[config.mk]
export PLATFORM = ihp-sg13g2
export DESIGN_NAME = pb_key_mailbox_flat
export DESIGN_NICKNAME = d
export VERILOG_FILES = /design/src/rtl/pb_mailbox_pkg.sv /design/src/rtl/pb_key_mailbox_if.sv /design/src/rtl/pb_mailbox_fifo.sv /design/src/rtl/pb_key_mailbox.sv /design/src/flat_wrapper.sv
export SDC_FILE = /design/constraint.sdc
export NUM_CORES = 1
export LEC_CHECK = 0
export BUFFER_PORTS_ARGS = -buffer_cell sg13g2_buf_2
export CAP_MARGIN = 10
export CORE_UTILIZATION = 30
export DETAILED_ROUTE_END_ITERATION = 10
export GPL_TIMING_DRIVEN = 0
export PLACE_DENSITY = 0.48
export RECOVER_POWER = 100
export SLEW_MARGIN = 20
export SYNTH_ARGS = -nofsm -noshare
export SYNTH_HDL_FRONTEND = slang
export SYNTH_HIERARCHICAL = 1
export SYNTH_SLANG_ARGS = --single-unit
[constraint.sdc]
create_clock -name clk -period 3.9 [get_ports clk]
set_clock_uncertainty 0.1 [all_clocks]
set_input_delay 0.78 -clock clk [delete_from_list [all_inputs] [get_ports clk]]
set_output_delay 0.78 -clock clk [all_outputs]
set_load 0.1 [all_outputs]
[src/rtl/pb_mailbox_pkg.sv]
// pb_mailbox_pkg: shared port addresses, channel index type and clog2 helper for the key mailbox.
package pb_mailbox_pkg;
  localparam logic [7:0] STATUS_PORT = 8'h80;
  localparam logic [7:0] OVF_PORT = 8'h81;
  localparam int DATA_SEL_BIT = 7;
  typedef logic [DATA_SEL_BIT-1:0] ch_idx_t;
  function automatic int clog2(input int v);
    int r;
    r = 0;
    while ((1 << r) < v) r++;
    return r;
  endfunction
endpackage

[src/rtl/pb_key_mailbox_if.sv]
// pb_key_mailbox_if: producer write port and consumer read/interrupt pins of the PicoBlaze pair.
interface pb_key_mailbox_if #(parameter int DATA_W = 8);
  logic [7:0] prod_port_id;
  logic [DATA_W-1:0] prod_out_port;
  logic prod_write_strobe;
  logic [7:0] cons_port_id;
  logic cons_read_strobe;
  logic [DATA_W-1:0] cons_in_port;
  logic cons_interrupt;
  logic cons_interrupt_ack;
  modport master (
    output prod_port_id, prod_out_port, prod_write_strobe, cons_port_id, cons_read_strobe, cons_interrupt_ack,
    input cons_in_port, cons_interrupt
  );
  modport slave (
    input prod_port_id, prod_out_port, prod_write_strobe, cons_port_id, cons_read_strobe, cons_interrupt_ack,
    output cons_in_port, cons_interrupt
  );
endinterface

[src/rtl/pb_mailbox_fifo.sv]
// pb_mailbox_fifo: single-channel synchronous FIFO; full/empty judged on the pre-cycle count.
module pb_mailbox_fifo
  import pb_mailbox_pkg::*;
#(
  parameter int DATA_W = 8,
  parameter int DEPTH = 4
) (
  input  logic clk,
  input  logic reset,
  input  logic push_i,
  input  logic pop_i,
  input  logic [DATA_W-1:0] data_i,
  output logic [DATA_W-1:0] head_o,
  output logic empty_o,
  output logic full_o,
  output logic [clog2(DEPTH):0] count_o
);
  localparam int AW = clog2(DEPTH);
  localparam int CW = AW + 1;
  logic [DATA_W-1:0] mem_q [DEPTH];
  logic [AW-1:0] wr_q, wr_d, rd_q, rd_d;
  logic [CW-1:0] cnt_q, cnt_d;
  logic push_ok, pop_ok;
  assign empty_o = cnt_q == '0;
  assign full_o = cnt_q == CW'(DEPTH);
  assign head_o = mem_q[rd_q];
  assign count_o = cnt_q;
  always_comb begin
    push_ok = push_i && !full_o;
    pop_ok = pop_i && !empty_o;
    wr_d = wr_q + AW'(push_ok);
    rd_d = rd_q + AW'(pop_ok);
    cnt_d = cnt_q + CW'(push_ok) - CW'(pop_ok);
  end
  always_ff @(posedge clk) begin
    if (reset) begin
      wr_q <= '0;
      rd_q <= '0;
      cnt_q <= '0;
    end else begin
      wr_q <= wr_d;
      rd_q <= rd_d;
      cnt_q <= cnt_d;
    end
  end
  // storage is deliberately left uncleared by reset; the pointers alone define validity
  always_ff @(posedge clk) if (push_ok) mem_q[wr_q] <= data_i;
endmodule

[src/rtl/pb_key_mailbox.sv]
// pb_key_mailbox: NUM_CH buffered key channels from producer to consumer PicoBlaze with status and re-arming interrupt.
// Define PB_MAILBOX_OVF_STATUS_EN to add per-channel sticky overflow flags readable at OVF_PORT.
module pb_key_mailbox
  import pb_mailbox_pkg::*;
#(
  parameter int DATA_W = 8,
  parameter int NUM_CH = 2,
  parameter int DEPTH = 4
) (
  input  logic clk,
  input  logic reset,
  pb_key_mailbox_if.slave bus,
  output logic [NUM_CH-1:0] ch_empty,
  output logic [NUM_CH-1:0] ch_full
);
  localparam int CW = clog2(DEPTH) + 1;
  ch_idx_t prod_ch, cons_ch;
  logic prod_hit, cons_hit, any_push, any_busy, int_q, int_d, ack_q;
  logic [DATA_W-1:0] rd_q, rd_d;
  logic [NUM_CH-1:0] push, pop, busy;
  logic [DATA_W-1:0] heads [NUM_CH];
  logic [CW-1:0] cnt [NUM_CH];
  assign prod_ch = bus.prod_port_id[DATA_SEL_BIT-1:0];
  assign cons_ch = bus.cons_port_id[DATA_SEL_BIT-1:0];
  assign prod_hit = !bus.prod_port_id[DATA_SEL_BIT] && prod_ch < ch_idx_t'(NUM_CH);
  assign cons_hit = !bus.cons_port_id[DATA_SEL_BIT] && cons_ch < ch_idx_t'(NUM_CH);
  for (genvar g = 0; g < NUM_CH; g++) begin : g_ch
    assign push[g] = bus.prod_write_strobe && prod_hit && prod_ch == ch_idx_t'(g);
    assign pop[g] = bus.cons_read_strobe && cons_hit && cons_ch == ch_idx_t'(g);
    assign busy[g] = |cnt[g];
    pb_mailbox_fifo #(.DATA_W(DATA_W), .DEPTH(DEPTH)) u_fifo (
      .clk(clk), .reset(reset), .push_i(push[g]), .pop_i(pop[g]), .data_i(bus.prod_out_port),
      .head_o(heads[g]), .empty_o(ch_empty[g]), .full_o(ch_full[g]), .count_o(cnt[g])
    );
  end
  assign any_push = |(push & ~ch_full);
  assign any_busy = |busy;
`ifdef PB_MAILBOX_OVF_STATUS_EN
  logic [NUM_CH-1:0] ovf_q, ovf_d;
  assign ovf_d = (ovf_q & ~{NUM_CH{bus.cons_read_strobe && bus.cons_port_id == OVF_PORT}}) | (push & ch_full);
  always_ff @(posedge clk) ovf_q <= reset ? '0 : ovf_d;
`endif
  always_comb begin
    rd_d = '0;
    if (bus.cons_port_id == STATUS_PORT) begin
      rd_d[NUM_CH-1:0] = ch_empty;
      rd_d[DATA_W/2 +: NUM_CH] = ch_full;
    end
`ifdef PB_MAILBOX_OVF_STATUS_EN
    if (bus.cons_port_id == OVF_PORT) rd_d[NUM_CH-1:0] = ovf_q;
`endif
    for (int i = 0; i < NUM_CH; i++)
      if (cons_hit && cons_ch == ch_idx_t'(i)) rd_d = ch_empty[i] ? '0 : heads[i];
  end
  // ack_q re-raises the request one cycle after an ack if keys are still queued
  assign int_d = any_push || (!bus.cons_interrupt_ack && (int_q || (ack_q && any_busy)));
  always_ff @(posedge clk) begin
    if (reset) begin
      rd_q <= '0;
      int_q <= 1'b0;
      ack_q <= 1'b0;
    end else begin
      rd_q <= rd_d;
      int_q <= int_d;
      ack_q <= bus.cons_interrupt_ack;
    end
  end
  assign bus.cons_in_port = rd_q;
  assign bus.cons_interrupt = int_q;
endmodule

[src/flat_wrapper.sv]
// flat-port wrapper written by rule: the top's interface ports become plain ports
module pb_key_mailbox_flat import pb_mailbox_pkg::*;
#(
  parameter int DATA_W = 8,
  parameter int NUM_CH = 2,
  parameter int DEPTH = 4
)
  (clk, reset, ch_empty, ch_full, bus_prod_port_id, bus_prod_out_port, bus_prod_write_strobe, bus_cons_port_id, bus_cons_read_strobe, bus_cons_interrupt_ack, bus_cons_in_port, bus_cons_interrupt);
  pb_key_mailbox_if #(.DATA_W(DATA_W)) bus_i ();
  input  logic clk;
  input  logic reset;
  output logic [NUM_CH-1:0] ch_empty;
  output logic [NUM_CH-1:0] ch_full;
  input wire logic [$bits(bus_i.prod_port_id)-1:0] bus_prod_port_id;
  input wire logic [$bits(bus_i.prod_out_port)-1:0] bus_prod_out_port;
  input wire logic [$bits(bus_i.prod_write_strobe)-1:0] bus_prod_write_strobe;
  input wire logic [$bits(bus_i.cons_port_id)-1:0] bus_cons_port_id;
  input wire logic [$bits(bus_i.cons_read_strobe)-1:0] bus_cons_read_strobe;
  input wire logic [$bits(bus_i.cons_interrupt_ack)-1:0] bus_cons_interrupt_ack;
  output wire logic [$bits(bus_i.cons_in_port)-1:0] bus_cons_in_port;
  output wire logic [$bits(bus_i.cons_interrupt)-1:0] bus_cons_interrupt;
  assign bus_i.prod_port_id = bus_prod_port_id;
  assign bus_i.prod_out_port = bus_prod_out_port;
  assign bus_i.prod_write_strobe = bus_prod_write_strobe;
  assign bus_i.cons_port_id = bus_cons_port_id;
  assign bus_i.cons_read_strobe = bus_cons_read_strobe;
  assign bus_i.cons_interrupt_ack = bus_cons_interrupt_ack;
  assign bus_cons_in_port = bus_i.cons_in_port;
  assign bus_cons_interrupt = bus_i.cons_interrupt;
  pb_key_mailbox #(.DATA_W(DATA_W), .NUM_CH(NUM_CH), .DEPTH(DEPTH)) u_core (.clk(clk), .reset(reset), .bus(bus_i), .ch_empty(ch_empty), .ch_full(ch_full));
endmodule
## Word level (Yosys, flattened, before mapping)

Memory sizes are Yosys's and may differ from the RTL's. A register that Yosys moved wholly into a read port is not among the register bits.
Cells that the tools add are included.

| operators by class | value |
|---|---|
| $mul | 0 |
| div/mod/pow operators | 0 |
| reduce and logical (&&, ||, !) cells | 31 |
| $lt $le $gt $ge | 2 |
| $add $sub $neg | 8 |
| bitwise logic cells | 2 |
| equal/unequal tests | 5 |
| shift-type cells | 0 |
| muxes and demuxes | 12 |

Operator list:

| operator | number |
|---|---|
| 8-bit two-way mux | 4 |
| 1-bit logical AND | 16 |
| 7-bit by 1-bit == test with 1-bit output, second input constant | 2 |
| 7-bit zero test | 2 |
| 7-bit by 2-bit less-than comparator with 1-bit output, second input constant | 2 |
| 2-bit by 1-bit adder with 2-bit output | 4 |
| 8-bit == test, second input constant | 1 |
| 2-bit two-way mux | 4 |
| 1-bit zero test | 7 |
| 3-bit by 1-bit adder with 3-bit output | 2 |
| 3-bit == test, second input constant | 2 |
| 3-bit zero test | 2 |
| 6-bit OR reduction | 1 |
| 3-bit by 1-bit subtractor with 3-bit output | 2 |
| 1-bit two-way mux | 4 |
| 2-bit AND | 1 |
| 1-bit logical OR | 2 |
| 2-bit NOT | 1 |
| 2-bit OR reduction | 1 |

| storage, ports and cells | value |
|---|---|
| ROM bits | 0 |
| latch bits | 0 |
| memories kept | 2 |
| memory bits (writable) | 64 |
| output and inout bits | 13 |
| bits of input ports | 29 |
| flip-flop bits (word level) | 24 |

Memory list:

| name | depth | bits a word | rd ports | clocked after memory_dff | wr ports | RTL line | RTL |
|---|---|---|---|---|---|---|---|
| u_core.g_ch[0].u_fifo.mem_q | 4 | 8 | 1 | 1 | 1 | pb_mailbox_fifo.sv:20 | `logic [DATA_W-1:0] mem_q [DEPTH];` |
| u_core.g_ch[1].u_fifo.mem_q | 4 | 8 | 1 | 1 | 1 | pb_mailbox_fifo.sv:20 |  |

## Depth between registers and ports, before layout

Gate-level depths: netlist of run 1.

| depth | value |
|---|---|
| word-level depth | 7 |
| depth in mapped cells | 8 |
| mapped depth without buffers | 7 |

## Hierarchy

The synthesis of run 1 kept the hierarchy.

By module, submodules not included:

| module | cells each | times used | area an instance (um^2) |
|---|---|---|---|
| pb_mailbox_fifo | 126 | 2 | 3,314.9 |
| pb_key_mailbox | 69 | 1 | 1,012.3 |

## Worst setup path after synthesis of run 1

Ideal clock, no wire load.

| timing path | value |
|---|---|
| kind | reg-to-output |
| from | register u_core.g_ch[0].u_fifo.cnt_q[1] |
| to | output ch_empty[0] |
| data arrival time | 1.383 ns |
| buffers on the path | 1 |
| path slack | 1.637 ns |
| cell stages (with the launch flop) | 3 |
| data required time | 3.020 ns |
| cell sequence | dfrbpq_1 buf_16 nor3_1 |

| on the way | value |
|---|---|
| word-level cells in the longest chain between the ends | 1 |

Ends and longest elaborated chain:

| element | RTL line | RTL |
|---|---|---|
| from (decl) | pb_mailbox_fifo.sv:22 | `logic [CW-1:0] cnt_q, cnt_d;` |
| from (signal assigned) | pb_mailbox_fifo.sv:43 | `cnt_q <= cnt_d;` |
| 3-bit zero test | pb_mailbox_fifo.sv:24 | `assign empty_o = cnt_q == '0;` |
| to (decl) | flat_wrapper.sv:12 | `output logic [NUM_CH-1:0] ch_empty;` |

Every way passes these cells.

## Worst setup path in the final report of run 1

| timing path | value |
|---|---|
| from | input bus_prod_port_id[4] |
| to | memory u_core.g_ch[0].u_fifo.mem_q[2][5] |

| on the way | value |
|---|---|
| word-level cells in the longest chain between the ends | 7 |
| elaborated cells on any way between the ends | 8 |
| classes of those cells | order compare (1); mux (2); reduce/logical (5) |

Ends and longest elaborated chain:

| element | RTL line | RTL |
|---|---|---|
| from (decl) | flat_wrapper.sv:14 | `input wire logic [$bits(bus_i.prod_port_id)-1:0] bus_prod_port_id;` |
| 7-bit by 2-bit less-than comparator with 1-bit output | pb_key_mailbox.sv:25 | `assign prod_hit = !bus.prod_port_id[DATA_SEL_BIT] && prod_ch < ch_idx_t'(NUM_CH);` |
| 1-bit logical AND | pb_key_mailbox.sv:25 |  |
| 1-bit logical AND | pb_key_mailbox.sv:28 | `assign push[g] = bus.prod_write_strobe && prod_hit && prod_ch == ch_idx_t'(g);` |
| 1-bit logical AND * | pb_key_mailbox.sv:28 |  |
| via u_core.push[0] | pb_key_mailbox.sv:20 | `logic [NUM_CH-1:0] push, pop, busy;` |
| 1-bit logical AND * | pb_mailbox_fifo.sv:29 | `push_ok = push_i && !full_o;` |
| 1-bit two-way mux * | pb_mailbox_fifo.sv:47 | `always_ff @(posedge clk) if (push_ok) mem_q[wr_q] <= data_i;` |
| 1-bit two-way mux (not written as such) * | pb_mailbox_fifo.sv:47 |  |
| to (decl) | pb_mailbox_fifo.sv:20 |  |

Mark *: on every way through the listed nets, which the timed path passes. The rest lies on a longest branch.

==> impl_metrics.tcl, run 1 <==
set metrics [dict create \
    outcome "finished, violations left" \
    violations "max-fanout violations" \
    grt_antenna_before_repair 0 \
    crit_path_start "bus_prod_port_id[4]" \
    yosysSeqAreaShare_pct 56.4 \
    fin_setup_tns_ps 0 \
    fmax_mhz 363 \
    die_area_um2 37900 \
    yosys_register_bits 88 \
    drive_gt1_share_pct 11.0 \
    gp_congestion 0.445 \
    postCtsSetupBuffers 0 \
    yosysUniqueCellTypes 35 \
    die-height_um 195 \
    crit_chain "buf_2 > nor4_1 > nand4_1 > nor2_1 > o21ai_1 > nor3_1 > mux2_1" \
    cts-root-buf "buf_8" \
    finalMaxSlewViolations 0 \
    setup_viol 0 \
    stdcell_area_um2 9380 \
    firstDrtPassIters 4 \
    cp.arrival_ps 2820 \
    start_util_pct 31.0 \
    syn_to_final_growth_pct 22.7 \
    crit_path_end "u_core/g_ch[0].u_fifo/mem_q[2][5]" \
    cts_tree "built" \
    crit_family "simple AND/OR/NAND/NOR gates" \
    fill_cells 1511 \
    worstPathMaxFanout 8 \
    grtUsageTotal_pct 5.04 \
    cts_buffers 17 \
    placed_cells 456 \
    synthMuxAreaShare_pct 23.6 \
    finalPower_mw 2.19 \
    clockBufferDepth 2 \
    ant_nets 0 \
    ctsHoldBuffers 0 \
    antennaDiodeCount 0 \
    synth.avg_cell_area_um2 23.8 \
    worstSkewPairLatency_ps 290 \
    synth_comb_area_leader "multiplexers" \
    final_cells 481 \
    startpoint_type "input pin" \
    grt_max_degree 17 \
    drv_fanout 1 \
    slew_headroom_pct 58.6 \
    synthSimpleGateAreaFrac_pct 11.9 \
    hold_path_class "flop to flop" \
    io_buffers 41 \
    r2r-end "u_core/g_ch[1].u_fifo/mem_q[2][3]" \
    clk_pin_slew_ps 30 \
    ys.flop_type "dfrbpq_1" \
    p_leak_nw 1000 \
    die_w_um 195 \
    reg2reg_depth 5 \
    tightest_slew_ps 1040 \
    htree_num_levels 4 \
    syn_inst 321 \
    finalCriticalPeriod_ps 2760 \
    max_stage_delay_ps 830 \
    r2r_start "u_core/g_ch[1].u_fifo/count_o[1]" \
    coreArea_um2 24600 \
    cpMaxStageDelayCell "nor3_1" \
    worst-setup-path-type "input pin to flop" \
    critical_path_depth 7 \
    drt_iter0_drc 90 \
    ir_drop_v 0.00179 \
    dp_hpwl_um 10200 \
    power_density_nw_per_um2 233 \
    synth-xor-area-share_pct 1.14 \
    vias 2699 \
    placed_area_um2 8700 \
    critPathCaptureType "flop" \
    rsz0062_at_grt "no" \
    drc 0 \
    wl_per_cell_um 28.7 \
    fin_crit_sh_pct 70.7 \
    io_pins 42 \
    finalNetCount 504 \
    critPathBufInv 1 \
    postCtsResizedCells 0 \
    hold_violations 0 \
    rrSetupSlack_ps 1670 \
    critPathRequiredTime_ps 3970 \
    gr-total-overflow 0 \
    yosysWarnings 6 \
    wl_um 13800 \
    num_rows 41 \
    vias_per_cell 5.61 \
    cts_num_sinks 88 \
    cap_viol_max_count 0 \
    synth_compound_area_share_pct 3.80 \
    tap_cells 0 \
    grt_pass1_wl_um 21000 \
    syn_area_um2 7640 \
    grt_pass1_vias 2937 \
]
[layout make-up]
type	count	area, um2	share of cell area, %
flip-flops and latches	88	4310	46.0
plain buffers	8	109	1.16
clock buffers	17	749	7.99
repair buffers	50	414	4.41
tie cells	88	639	6.81
inverters	12	65.3	0.697
clock inverters	8	43.5	0.464
multi-input cells	210	3040	32.5
[worst min-delay path by stage]
stage                                                  from                           endpoint  slack (ps)  depth (start not counted)
after global routing      u_core/g_ch[0].u_fifo/mem_q[1][3]  u_core/g_ch[0].u_fifo/mem_q[1][3]         230                          1
after CTS                 u_core/g_ch[0].u_fifo/mem_q[1][3]  u_core/g_ch[0].u_fifo/mem_q[1][3]         220                          1
after detailed placement  u_core/g_ch[0].u_fifo/mem_q[1][0]  u_core/g_ch[0].u_fifo/mem_q[1][0]         210                          1
after floorplan           u_core/g_ch[0].u_fifo/mem_q[1][0]  u_core/g_ch[0].u_fifo/mem_q[1][0]         200                          1
final                     u_core/g_ch[1].u_fifo/mem_q[2][5]  u_core/g_ch[1].u_fifo/mem_q[2][5]         220                          1
after global placement    u_core/g_ch[0].u_fifo/mem_q[1][0]  u_core/g_ch[0].u_fifo/mem_q[1][0]         210                          1
[cells in the final DEF (no fill, tap or decap), types with 2 or more instances in the layout]
cell,count
dfrbpq_1,88
tiehi,88
mux2_1,66
buf_2,30
buf_1,26
nor2_1,25
inv_1,20
buf_16,17
o21ai_1,17
mux4_1,16
nand2_1,11
nor3_1,8
nor4_1,7
nor2b_1,7
a21oi_1,7
and2_1,6
a22oi_1,4
nand2b_1,4
nand3b_1,4
xor2_1,4
and3_1,4
or3_1,3
nand4_1,2
nand2b_2,2
or2_1,2
nand3_1,2
or3_2,2
a221oi_1,2
xnor2_1,2
[flip-flops by register name, indices dropped and copies added (netlist names)]
signal and flops:
u_core/g_ch.u_fifo/count_o 6, u_core/ack_q 1, u_core/bus.cons_in_port 8, u_core/bus.cons_interrupt 1, u_core/g_ch.u_fifo/mem_q 64, u_core/g_ch.u_fifo/rd_q 4, u_core/g_ch.u_fifo/wr_q 4
[cells in the mapped netlist, types with 2 or more instances]
cell / instances / area, um2
buf_2: 2 / 18.1
buf_4: 2 / 29.0
nand2_1: 11 / 79.8
mux4_1: 16 / 610
nor3_1: 4 / 36.3
nand3b_1: 4 / 50.8
inv_1: 12 / 65.3
or3_2: 2 / 29.0
xor2_1: 4 / 58.1
nand3_1: 2 / 18.1
nand2b_2: 2 / 29.0
nor2_1: 23 / 167
xnor2_1: 2 / 29.0
nand4_1: 2 / 21.8
tiehi: 3 / 21.8
mux2_1: 66 / 1200
buf_16: 2 / 90.7
and3_1: 4 / 50.8
nor3_2: 4 / 65.3
nand2b_1: 4 / 36.3
a22oi_1: 4 / 43.4
nor4_1: 6 / 65.3
dfrbpq_1: 88 / 4310
a221oi_1: 2 / 29.0
nor2b_1: 7 / 63.5
a21oi_1: 7 / 63.5
o21ai_1: 17 / 154
or2_1: 2 / 18.1
nor2_2: 3 / 32.7
buf_1: 2 / 14.5
and2_1: 6 / 54.4
or3_1: 3 / 38.1
[logic make-up after synthesis]
| family | Yosys count |
|---|---|
| AO/OA/AOI/OAI | 30 |
| other | 3 |
| buffers and inverters | 20 |
| multiplexers | 82 |
| XOR/XNOR | 6 |
| AND/OR/NAND/NOR | 92 |
| flip-flops | 88 |
[per-layer routing]
metal | vias to the layer above | GRT usage, % | routed length (um)
Metal2 | 1206 | 12.7 | 7740
Metal3 | 10 | 7.97 | 6030
Metal5 | - | 0 | 0
Metal1 | 1483 | - | -
Metal4 | 0 | 0 | 19
[power by group]
group	internal, mW	total (mW)	switching, mW
Sequential	1.23	1.24	0.00239
Clock	0.619	0.908	0.288
Combinational	0.0192	0.0451	0.0258
Total	1.87	2.19	0.316
[stage by stage]
step | hold WS (ps) | setup slack, ps | utilization (%)
finish | 216 | 1140 | 38.1
global route | 227 | 917 | 38.1
CTS | 219 | 1510 | 38.5
detailed placement | 210 | 1210 | 35.3
global placement | 208 | 1230 | 35.1
floorplan | 199 | 1640 | -
(Power assumes the default switching activity.)
==> inputs of run 2 (changes only) <==
- clock period: 3.9 -> 2.6 ns (I/O delays scaled with it)
==> run 2 against run 1 <==
  * Utilization grew 0.22 points
  * Critical endpoint is now ch_empty[0]
  * Wire length is essentially flat
  * The run still ends with max-fanout violations unresolved
  * Flip-flop and latch count is the same
==> impl_metrics.tcl, run 2 (same netlist as run 1, synthesis figures left out) <==
set metrics [dict create \
    outcome "finished, violations left" \
    violations "max-fanout violations" \
    hold_path_class "flop to flop" \
    postCtsResizedCells 0 \
    antennaDiodeCount 0 \
    finalMaxSlewViolations 0 \
    max_flop_register "u_core/g_ch.u_fifo/mem_q" \
    grt_pass1_wl_um 21000 \
    coreArea_um2 24600 \
    grt_pass1_vias 2937 \
    hold_violations 0 \
    die_w_um 195 \
    drc 0 \
    wl_per_cell_um 28.6 \
    ant_nets 0 \
    ctsHoldBuffers 0 \
    p_leak_nw 1000 \
    worst-setup-path-type "flop to primary output" \
    finalCriticalPeriod_ps 2180 \
    rsz0062_at_grt "no" \
    grt_antenna_before_repair 0 \
    clockBufferDepth 2 \
    hp-start "u_core/g_ch[0].u_fifo/mem_q[0][0]" \
    slew_headroom_pct 75.5 \
    cts_num_sinks 88 \
    critPathRequiredTime_ps 1980 \
    grt_max_degree 17 \
    drt_iter0_drc 86 \
    r2r_start "u_core/g_ch[0].u_fifo/count_o[1]" \
    placed_area_um2 8700 \
    dp_hpwl_um 10200 \
    wl_um 13800 \
    cp.arrival_ps 1560 \
    vias_per_cell 5.57 \
    final_cell_mix "dfrbpq_1, tiehi, mux2_1" \
    num_rows 41 \
    syn_to_final_growth_pct 23.4 \
    io_pins 42 \
    finalPower_mw 3.28 \
    grtUsageTotal_pct 5.04 \
    firstDrtPassIters 4 \
    start_util_pct 31.0 \
    largest_reg_flops 64 \
    stdcell_area_um2 9430 \
    cts_tree "built" \
    gr-total-overflow 0 \
    gp_congestion 0.445 \
    crit_path_start "u_core/g_ch[0].u_fifo/count_o[1]" \
    clk_pin_slew_ps 30 \
    cts-root-buf "buf_8" \
    setup_viol 0 \
    io_buffers 41 \
    die-height_um 195 \
    fin_crit_sh_pct 84.0 \
    worstSkewPairLatency_ps 300 \
    worstPathMaxFanout 8 \
    critPathCaptureType "primary output" \
    fin_setup_tns_ps 0 \
    drv_fanout 1 \
    postCtsSetupBuffers 0 \
    ir_drop_v 0.00262 \
    die_area_um2 37900 \
    cap_viol_max_count 0 \
    tightest_slew_ps 614 \
    startpoint_type "flop" \
    power_density_nw_per_um2 348 \
    fmax_mhz 458 \
    cts_buffers 17 \
    vias 2677 \
    finalNetCount 504 \
    tap_cells 0 \
    drive_gt1_share_pct 11.9 \
    htree_num_levels 4 \
]
[run 2: critical path, cell delays in order, from the launching register on]
cell and delay, ps:
dfrbpq_1 240, buf_16 110, buf_1 130, nor3_1 360, buf_1 430
[run 2: per-layer routing]
layer | vias up | GRT usage (%) | routed length, um | part of all wire (%)
Metal1 | 1483 | - | - | -
Metal2 | 1190 | 12.7 | 7750 | 56
Metal5 | - | 0 | 0 | 0
Metal4 | 0 | 0 | 10 | 0.073
Metal3 | 4 | 7.97 | 6010 | 44
[run 2: path summary, 6_finish.rpt]
path | cells after the start | slack (ps) | end
worst max register to register | 6 | 820 | u_core/bus.cons_in_port[6]
worst min-delay path | 1 | 220 | u_core/g_ch[0].u_fifo/mem_q[0][0]
worst min register to register | 1 | 220 | u_core/g_ch[0].u_fifo/mem_q[0][0]
worst max-delay path | 4 | 420 | ch_empty[0]
[run 2: report_power, final]
group | switching (mW) | internal (mW) | total [mW]
sequential | 0.00355 | 1.85 | 1.85
clock | 0.431 | 0.929 | 1.36
combinational | 0.0386 | 0.0288 | 0.0674
[run 2: area by class of cell]
| class | instances | area, um2 |
|---|---|---|
| buffer | 8 | 138 |
| clock buffer | 17 | 749 |
| clock inverter | 8 | 43.5 |
| fill | 1504 | 15200 |
| inverter | 12 | 65.3 |
| multi-input combinational | 210 | 3070 |
| sequential | 88 | 4310 |
| tie | 88 | 639 |
| timing repair buffer | 50 | 414 |
[run 2: through the flow]
step | setup slack [ps] | util, % | hold slack, ps | cells
floorplan | 451 | - | 199 | 406
global placement | 187 | 35.1 | 208 | 447
detailed placement | 166 | 35.3 | 210 | 456
CTS | 466 | 38.5 | 219 | 481
global route | 155 | 38.3 | 227 | 481
finish | 417 | 38.3 | 215 | 481
==> inputs of run 3 (changes only) <==
- ABC_AREA: not set -> 1
- clock period: 2.6 -> 2.14 ns (I/O delays scaled with it)
==> run 3 against run 2 <==
  * The flow still finishes with violations (max-fanout violations)
  * Combinational power grew 28%
  * Flip-flop and latch count is the same
  * Sequential power grew 22%
  * Register-to-register slack lost 580 ps
  * Worst hold slack lost 26 ps
  * Utilization shrank 0.53 points
  * Global-route usage grew 0.92 points
  * Clock power grew 22%
  * Worst setup slack lost 240 ps
  * Design area grew 3.5%
  * Largest power group unchanged
==> impl_metrics.tcl, run 3 <==
set metrics [dict create \
    synthMuxAreaShare_pct 0 \
    reg2reg_depth 11 \
    stdcell_area_um2 9760 \
    wl_um 16700 \
    synth_compound_area_share_pct 14.2 \
    die-height_um 198 \
    wirelength_metal2_um 8440 \
    cap_viol_max_count 0 \
    p_leak_nw 1030 \
    yosysSeqAreaShare_pct 54.1 \
    fin_hold_ws_ps 189 \
    grt_antenna_before_repair 0 \
    slew_headroom_pct 82.7 \
    rsz0062_at_grt "no" \
    tap_cells 0 \
    postCtsResizedCells 0 \
    num_rows 42 \
    wl_per_cell_um 24.5 \
    io_buffers 41 \
    syn_to_final_growth_pct 22.4 \
    syn_inst 508 \
    violations "max-fanout violations" \
    firstDrtPassIters 6 \
    worstHoldEndpoint "u_core/g_ch[1].u_fifo/mem_q[2][4]" \
    synth_comb_area_leader "simple AND/OR/NAND/NOR gates" \
    finalCriticalPeriod_ps 1960 \
    tightest_slew_ps 433 \
    die_w_um 198 \
    ctsHoldBuffers 0 \
    drc 0 \
    multi_input_area_um2 3100 \
    fin_crit_sh_pct 91.6 \
    cts_num_sinks 88 \
    critPathCaptureType "flop" \
    antennaDiodeCount 0 \
    start_util_pct 30.8 \
    hold_path_class "flop to flop" \
    fill_cells 1719 \
    grtUsageTotal_pct 5.96 \
    postCtsSetupBuffers 0 \
    worst-setup-path-type "input pin to flop" \
    outcome "finished, violations left" \
    yosys.area.top_type "dfrbpq_1" \
    grt_pass1_wl_um 25800 \
    htree_num_levels 4 \
    r2r-end "u_core/bus.cons_in_port[1]" \
    holdPathStages 2 \
    yosysWarnings 6 \
    r2r_start "u_core/g_ch[0].u_fifo/rd_q[0]" \
    dr_wl_metal4_um 87 \
    vias 3658 \
    largest_reg_flops 64 \
    coreArea_um2 25800 \
    yosys.area.top_type_share_pct 54.1 \
    cts-root-buf "buf_8" \
    dp_hpwl_um 12900 \
    grt_pass1_vias 3901 \
    rrSetupSlack_ps 240 \
    io_pins 42 \
    power_density_nw_per_um2 409 \
    grt_max_degree 17 \
    gp_congestion 0.480 \
    yosys_register_bits 88 \
    die_area_um2 39200 \
    ir_drop_v 0.00449 \
    drt_iter0_drc 171 \
    cp.arrival_ps 2050 \
    cts_buffers 17 \
    final_common_cell "nand2_1" \
    cts_tree "built" \
    synthSimpleGateAreaFrac_pct 24.7 \
    finalNetCount 706 \
    finalMaxSlewViolations 0 \
    vias_per_cell 5.36 \
    max_flop_register "u_core/g_ch.u_fifo/mem_q" \
    synth.avg_cell_area_um2 15.7 \
    drive_gt1_share_pct 11.9 \
    fmax_mhz 510 \
    yosysMostFrequentCell "nand2_1" \
    ys.flop_type "dfrbpq_1" \
    worstPathMaxFanout 8 \
    startpoint_type "input pin" \
    synth-xor-area-share_pct 0.729 \
    route.metal3.wl_um 8220 \
    syn_area_um2 7970 \
    critPathRequiredTime_ps 2230 \
    worstSkewPairLatency_ps 310 \
    clk_pin_slew_ps 30 \
    gr-total-overflow 0 \
    final_cell_mix "nand2_1, dfrbpq_1, tiehi" \
    setup_viol 0 \
    ant_nets 0 \
    yosysUniqueCellTypes 29 \
    clockBufferDepth 2 \
    ff_latch_area_um2 4310 \
    hp-start "u_core/g_ch[1].u_fifo/mem_q[2][4]" \
    drv_fanout 1 \
    synth_top_cells_by_count "nand2_1, dfrbpq_1, a21oi_1, o21ai_1, inv_1" \
    hold_violations 0 \
    synthTopCellsByArea "dfrbpq_1, nand2_1, a21oi_1" \
    placed_area_um2 9130 \
]
[run 3: cell count changes in the layout (fill, tap and decap cells not counted), sizes merged, moves of 23 or more]
cell,before,now
a21oi,7,55
buf,75,98
inv,20,54
mux2,66,0
nand2,11,116
nor2,26,51
o21ai,17,51
[run 3: critical path, stage by stage]
cell,delay (ps)
buf_2,60
or2_1,120
nor3_1,230
buf_1,210
nand2_1,120
nor2_1,150
nand2_1,170
xnor2_1,150
nor2_1,130
nand2_1,130
nand3_1,80
nand2_2,50
nor2b_2,40
[run 3: how the worst max path moves through the flow]
| stage | from | endpoint | slack [ps] |
|---|---|---|---|
| after floorplan | bus_cons_port_id[2] | u_core/g_ch[0].u_fifo/count_o[2] | 430 |
| after global placement | bus_cons_port_id[2] | u_core/g_ch[0].u_fifo/count_o[2] | 210 |
| after detailed placement | bus_prod_port_id[2] | u_core/g_ch[1].u_fifo/mem_q[3][6] | -30 |
| after CTS | bus_prod_port_id[2] | u_core/g_ch[1].u_fifo/mem_q[3][6] | 290 |
| after global routing | bus_prod_port_id[2] | u_core/g_ch[1].u_fifo/mem_q[3][6] | 80 |
| final | bus_cons_port_id[2] | u_core/g_ch[0].u_fifo/count_o[2] | 180 |
[run 3: cell families (layout without fill, tap and decap cells)]
group           after synthesis  count (layout)
other cells                   3              88
flops                        88              88
simple gates                229             229
compound gates              122             122
buf+inv                      62             152
xor+xnor                      4               4
[run 3: metrics by stage]
step	utilization, %	instances	TNS, ps	setup slack [ps]	power, mW
floorplan	-	593	0	432	2.32
global placement	34.7	634	0	208	2.35
detailed placement	35.3	658	-32.9	-32.0	2.36
CTS	38.4	683	0	287	4.03
global route	37.8	683	0	83.6	4.11
finish	37.8	683	0	180	3.99
[run 3: area by class of cell]
| cell class | count | area share (%) |
|---|---|---|
| Sequential cell | 88 | 44.2 |
| Multi-Input combinational cell | 355 | 31.8 |
| Clock buffer | 17 | 7.68 |
| Tie cell | 88 | 6.55 |
| Timing Repair Buffer | 65 | 5.36 |
| Inverter | 46 | 2.79 |
| Buffer | 16 | 1.19 |
| Clock inverter | 8 | 0.446 |
[run 3: metal layers]
layer | global-route usage (%) | share of wire [%] | vias to the layer above
Metal4 | 0 | 0.52 | 0
Metal1 | - | - | 2003
Metal5 | 0 | 0 | -
Metal3 | 10.7 | 49 | 23
Metal2 | 13.4 | 50 | 1632
[run 3: power by group]
part / total [mW] / switching, mW / internal [mW]
clock: 1.66 / 0.527 / 1.13
sequential: 2.25 / 0.00449 / 2.25
combinational: 0.0864 / 0.0576 / 0.0287
